<file path="src/rtl/kennedy_transmitter.sv">
// UART transmitter: start bit, 8 data bits LSB-first, optional parity, 1 or 2 stop bits.
// Bit periods are counted in s_tick strobes from the shared baud generator.
module kennedy_transmitter #(
  parameter int OVERSAMPLE_RATE = 16,
  parameter int PARITY_EN       = 0,
  parameter int PARITY_ODD      = 0,
  parameter int STOP_BITS       = 1
) (
  input  logic       clk,
  input  logic       rstN,
  input  logic       tx_enabled,
  input  logic       start,
  input  logic [7:0] data_in,
  input  logic       s_tick,
  output logic       tx,
  output logic       busy,
  output logic       done
);

  typedef enum logic [2:0] {IDLE, START, DATA, PARITY, STOP} state_t;

  localparam logic [3:0] LAST_TICK = 4'(OVERSAMPLE_RATE - 1);

  state_t      r_state, w_state_nxt;
  logic [3:0]  r_tick, w_tick_nxt;
  logic [2:0]  r_bit, w_bit_nxt;
  logic [7:0]  r_shift, w_shift_nxt;
  logic        r_par, w_par_nxt;
  logic        r_stop, w_stop_nxt;
  logic        w_tx_nxt, w_busy_nxt, w_done_nxt;
  logic        w_bit_end;

  assign w_bit_end = s_tick && (r_tick == LAST_TICK);

  always_ff @(posedge clk or negedge rstN) begin
    if (!rstN) begin
      r_state <= IDLE;
      r_tick  <= '0;
      r_bit   <= '0;
      r_shift <= '0;
      r_par   <= 1'b0;
      r_stop  <= 1'b0;
      tx      <= 1'b1;
      busy    <= 1'b0;
      done    <= 1'b0;
    end else begin
      r_state <= w_state_nxt;
      r_tick  <= w_tick_nxt;
      r_bit   <= w_bit_nxt;
      r_shift <= w_shift_nxt;
      r_par   <= w_par_nxt;
      r_stop  <= w_stop_nxt;
      tx      <= w_tx_nxt;
      busy    <= w_busy_nxt;
      done    <= w_done_nxt;
    end
  end

  always_comb begin
    w_state_nxt = r_state;
    w_tick_nxt  = r_tick;
    w_bit_nxt   = r_bit;
    w_shift_nxt = r_shift;
    w_par_nxt   = r_par;
    w_stop_nxt  = r_stop;
    w_done_nxt  = 1'b0;
    // Non-bit-end ticks just advance the counter; idle cycles hold everything.
    if (s_tick && !w_bit_end) w_tick_nxt = r_tick + 4'd1;
    case (r_state)
      IDLE: begin
        w_tick_nxt = r_tick;
        if (start && tx_enabled) begin
          w_shift_nxt = data_in;
          w_par_nxt   = (^data_in) ^ (PARITY_ODD != 0);
          w_tick_nxt  = '0;
          w_state_nxt = START;
        end
      end
      START: begin
        if (w_bit_end) begin
          w_tick_nxt  = '0;
          w_bit_nxt   = '0;
          w_state_nxt = DATA;
        end
      end
      DATA: begin
        if (w_bit_end) begin
          w_tick_nxt  = '0;
          w_shift_nxt = {1'b0, r_shift[7:1]};
          w_bit_nxt   = r_bit + 3'd1;
          if (r_bit == 3'd7) begin
            w_stop_nxt  = 1'b0;
            w_state_nxt = (PARITY_EN != 0) ? PARITY : STOP;
          end
        end
      end
      PARITY: begin
        if (w_bit_end) begin
          w_tick_nxt  = '0;
          w_stop_nxt  = 1'b0;
          w_state_nxt = STOP;
        end
      end
      STOP: begin
        if (w_bit_end) begin
          w_tick_nxt = '0;
          if (STOP_BITS == 2 && !r_stop) begin
            w_stop_nxt = 1'b1;
          end else begin
            w_state_nxt = IDLE;
            w_done_nxt  = 1'b1;
          end
        end
      end
      default: begin
        w_state_nxt = IDLE;
        w_tick_nxt  = '0;
      end
    endcase
    // Line level follows the state being entered so tx comes straight from a flop.
    case (w_state_nxt)
      START:   w_tx_nxt = 1'b0;
      DATA:    w_tx_nxt = w_shift_nxt[0];
      PARITY:  w_tx_nxt = r_par;
      default: w_tx_nxt = 1'b1;
    endcase
    w_busy_nxt = (w_state_nxt != IDLE);
  end

endmodule

</file>
<file path="config.mk">
export PLATFORM = asap7
export DESIGN_NAME = kennedy_transmitter
export DESIGN_NICKNAME = d
export VERILOG_FILES = /design/src/rtl/kennedy_transmitter.sv
export SDC_FILE = /design/constraint.sdc
export NUM_CORES = 1
export LEC_CHECK = 0
export BUFFER_PORTS_ARGS = -buffer_cell BUFx2_ASAP7_75t_R
export CAP_MARGIN = 20
export CORE_ASPECT_RATIO = 0.8
export CORE_MARGIN = 3
export CORE_UTILIZATION = 45
export CORNER = WC
export CTS_CLUSTER_SIZE = 30
export DETAILED_ROUTE_END_ITERATION = 8
export GPL_TIMING_DRIVEN = 0
export PLACE_DENSITY = 0.66
export SLEW_MARGIN = 5
export SYNTH_ARGS = -nofsm -noshare
export SYNTH_HDL_FRONTEND = slang
export SYNTH_SLANG_ARGS = --single-unit
</file>
<file path="constraint.sdc">
# times in ps, capacitances in fF
create_clock -name clk -period 1225 [get_ports clk]
set_input_delay 183.75 -clock clk [delete_from_list [all_inputs] [get_ports clk]]
set_output_delay 183.75 -clock clk [all_outputs]
set_load 0.5 [all_outputs]
</file>
; ---- Yosys cells after proc, flatten, opt, wreduce, memory -nomap -nowiden
; Cells that the tools add are included.
[word_totals]
register_bits = 22
inputBits = 13
out_inout_bits = 3
wordCells = 58
[classes]
addsub = 2
eq_ne = 13
muxes = 20
reduce_logical = 14
[ops]
columns = operator, count
row1 = $mux 3, 8
row2 = $mux 8, 2
row3 = $pmux 8 s2, 1
row4 = $pmux 3 s5, 1
row5 = $eq 3x2->1 const B, 4
row6 = $mux 4, 3
row7 = $pmux 4 s2, 1
row8 = $reduce_xor 8->1, 1
row9 = $eq 3x1->1 const B, 2
row10 = $eq 3x3->1 const B, 2
row11 = $ne 2x2->1 const B, 3
row12 = $pmux 3 s2, 1
row13 = $reduce_and 3->1, 2
row14 = $add 4x1->4 const B, 1
row15 = $eq 4x4->1 const B, 1
row16 = $reduce_and 2->1, 2
row17 = $reduce_bool 2->1, 2
row18 = $reduce_or 4->1, 1
row19 = $add 3x1->3 const B, 1
row20 = $logic_and 1x1->1, 3
row21 = $logic_not 3->1, 1
row22 = $ne 3x1->1 const B, 1
row23 = $pmux 1 s3, 1
row24 = $reduce_bool 3->1, 1
row25 = 2 further kinds, 3

; ---- Depth between registers and ports, before layout
[depth]
depth_word = 7
ltp_mapped = 7
mapped_depth_nobuf = 5

; ---- Worst setup path after synthesis
; No wires, ideal clock.
[synth_timing]
path_kind = input-to-reg
start = input port start
end = register r_tick[1]
setup_ps = 10.6
t_arrival_ps = 463.5
t_required_ps = 1214.4
path_slack_ps = 750.9
path_stages = 6
path_buffers = 1
cell_sequence = AND2x2 > OR4x1 > OA211x2 > XNOR2x1 > OA211x2 > BUFx6f
[synth_via]
elab_chain_len = 3
[synth_lines]
columns = element, line
row1 = start: declaration, 12  ; input logic start,
row2 = $logic_and 1x1->1, 72  ; if (start && tx_enabled) begin
row3 = $ne 2x2->1 (no line), -
row4 = $reduce_and 2->1 (no line), -
row5 = end signal: assignment, 48  ; r_tick <= w_tick_nxt;
row6 = end: declaration, 25  ; logic [3:0] r_tick, w_tick_nxt;
; No other way between the ends.
; A chain may end at the register's enable or synchronous reset.

; ---- Worst setup path after layout
; Same ends and word-level chain as after synthesis.

==> reports/metrics.yaml <==
run:
  cap_violations: 0
logic_synthesis:
  postSynth.asyncResetShare: 1.00
  ys_types: 31
  syn_inst: 125
  ys_seq_elements: 22
  syn_avg_cell_area_um2: 0.152
  synthTopCellsByArea: "DFFASRHQNx1 44%, XNOR2x2 6.8%, AND3x1 4.6%, AO221x1 4.6%, INVx1 4.2%"
  ys_top_cells_by_count: "22 x DFFASRHQNx1, 18 x INVx1, 10 x AND3x1"
  ys_warn_count: 1
  ys_seq_area_frac: 0.440
  synth_ff_type: "DFFASRHQNx1"
  yosysTopAreaCell: "DFFASRHQNx1"
  synth_top_area_share: 0.440
  synth.cell_area_um2: 18.9
  yosysMostFrequentCell: "DFFASRHQNx1"
cells_and_area:
  layout-drive-gt1-share: 0.333
  fin_nets: 179
  num_antenna_cells: 0
  area_growth_pct: 18.9
  layoutNonFillerInstCount: 205
sta:
  slew_headroom: 0.549
  hold_viol: 0
  tightest_slew_ps: 144
  fin_crit_ps: 431
  fin_skew_ps: 7.06
  rsz0062_at_grt: "no"
  timing_max_transition_violations_final: 0
  fin_crit_sh: 0.352
  setup_tns_ps: 0
  timing.fmax_mhz: 2320
  setup_viol: 0
placed_design:
  place_hpwl_um: 279
  io_buffers: 15
  place.gp.congestion: 0.488
  place_inst: 201
worst_setup_path:
  crit_type: "in -> reg"
  critical_path.max_fanout: 4
  required_ps: 1295
  arrival_ps: 502
  crit_path_end_kind: "register"
  start_kind: "input port"
floorplan:
  core.rowCount: 20
  start_util: 0.488
  ios: 16
  dieArea_um2: 156
  die_x_um: 13.3
  fp.coreArea_um2: 38.8
  die_h_um: 11.8
clock_network:
  clk_pin_slew_worst_paths_ps: 53
  htreeDepth: 1
  clockRootBuffer: "BUFx2"
  clockBufferDepth: 2
  hold_buffers: 0
  cts_made_buffers: 3
  cts.sinks: 22
  cts-resized-gates: 0
  clk_latency_ps: 70
  cts_tree: "done"
  postCtsSetupBuffers: 0
pwr:
  powerDensity_nw_per_um2: 2960
  p_leak_nw: 200
  peakVddDrop_v: 0.000820
drt:
  totalWireLength_um: 343
  drc_errors: 0
  num_vias: 1284
  via_per_inst: 6.26
  ant_nets: 0
  drt-wirelength-per-cell_um: 1.67
  drt-initial-drc-count: 25
  first_pass_iters: 2
grt:
  grt_max_degree: 23
  grt_pass1_vias: 1176
  grt_usage: 0.0275
  grt-ovfl-total: 0
  grt_pass1_wl_um: 551
run_status:
  status: "complete, no violations"
min_path:
  hp-class: "reg -> reg"
[routing by layer]
metal	vias up	track usage	wire (um)
M7	-	0	0
M6	0	0	0
M5	0	0.0136	28
M4	14	0.0112	32
M3	82	0.0509	155
M2	706	0.0589	126
M1	482	-	-
[worst max-delay path, cell delays in order]
cell and delay (ps):
BUFx2 23, AND2x2 31, OR4x1 66, OA211x2 73
XNOR2x1 36, OA211x2 60, BUFx6f 27
[layout make-up]
type	instances	area, um^2
fill	217	16.3
multi-input combinational	76	9.04
sequential	22	8.34
tap	40	1.17
timing repair buffer	15	1.09
tie	22	0.962
inverter	19	0.860
buffer	7	0.656
clock buffer	4	0.394
[power breakdown]
| part | switching (W) | total [W] | leakage [nW] | internal (W) |
|---|---|---|---|---|
| clock network | 0.00000471 | 0.00000883 | 6.13 | 0.00000412 |
| registers | 0.00000495 | 0.0000293 | 51.2 | 0.0000242 |
| logic | 0.0000124 | 0.0000286 | 143 | 0.0000161 |
| total | 0.0000220 | 0.0000667 | 200 | 0.0000445 |
[flip-flops by register name (all words and copies together) (netlist names)]
signal and count:
r_state 3, r_par 1, done 1, tx 1, r_tick 4, busy 1, r_bit 3, r_shift 8
[metrics by stage]
step	hold slack (ps)	setup WS, ps	power [W]	util	cell area (um^2)
final	99.0	794	0.0000667	0.580	22.5
after floorplan	91.3	751	0.0000542	-	19.9
after CTS	98.7	797	0.0000670	0.580	22.5
after detailed placement	100	714	0.0000583	0.570	22.1
after global placement	96.2	716	0.0000578	0.570	22.1
after global routing	103	786	0.0000696	0.580	22.5
[kinds of logic after synthesis]
kind of cell | synth area share
buffers and inverters | 0.0801
other | 0.00231
XOR/XNOR | 0.0855
AO/OA/AOI/OAI | 0.188
flip-flops | 0.440
AND/OR/NAND/NOR | 0.204
[placed cells by master, fill, tap and decap left out, types with 2 or more instances in the layout]
cell type	Yosys	layout
OR3x1	6	6
AND3x1	10	10
OAI21x1	4	4
AND2x2	5	5
TIEHIx1	1	22
INVx1	18	18
NOR2x1	3	3
OA211x2	3	3
XNOR2x2	8	8
NAND2x1	4	4
AO221x1	6	6
BUFx6f	2	2
AO21x1	3	3
NAND3x1	3	3
OR2x2	2	2
OA21x2	6	6
DFFASRHQNx1	22	22
OR4x1	2	2
BUFx2	5	23
[path summary, 6_finish.rpt]
kind	start	to	slack (ps)	cells past startpoint
setup / recovery	start	r_tick[1]	794	7
hold / removal	r_shift[7]	r_shift[7]	99	2
setup reg to reg	r_state[0]	r_tick[2]	794	6
hold reg to reg	r_shift[7]	r_shift[7]	99	2
max in group asynchronous	rstN	tx	1025	1
min in group asynchronous	rstN	r_shift[3]	124	1
Note: power is estimated with default switching activity, not from simulation.
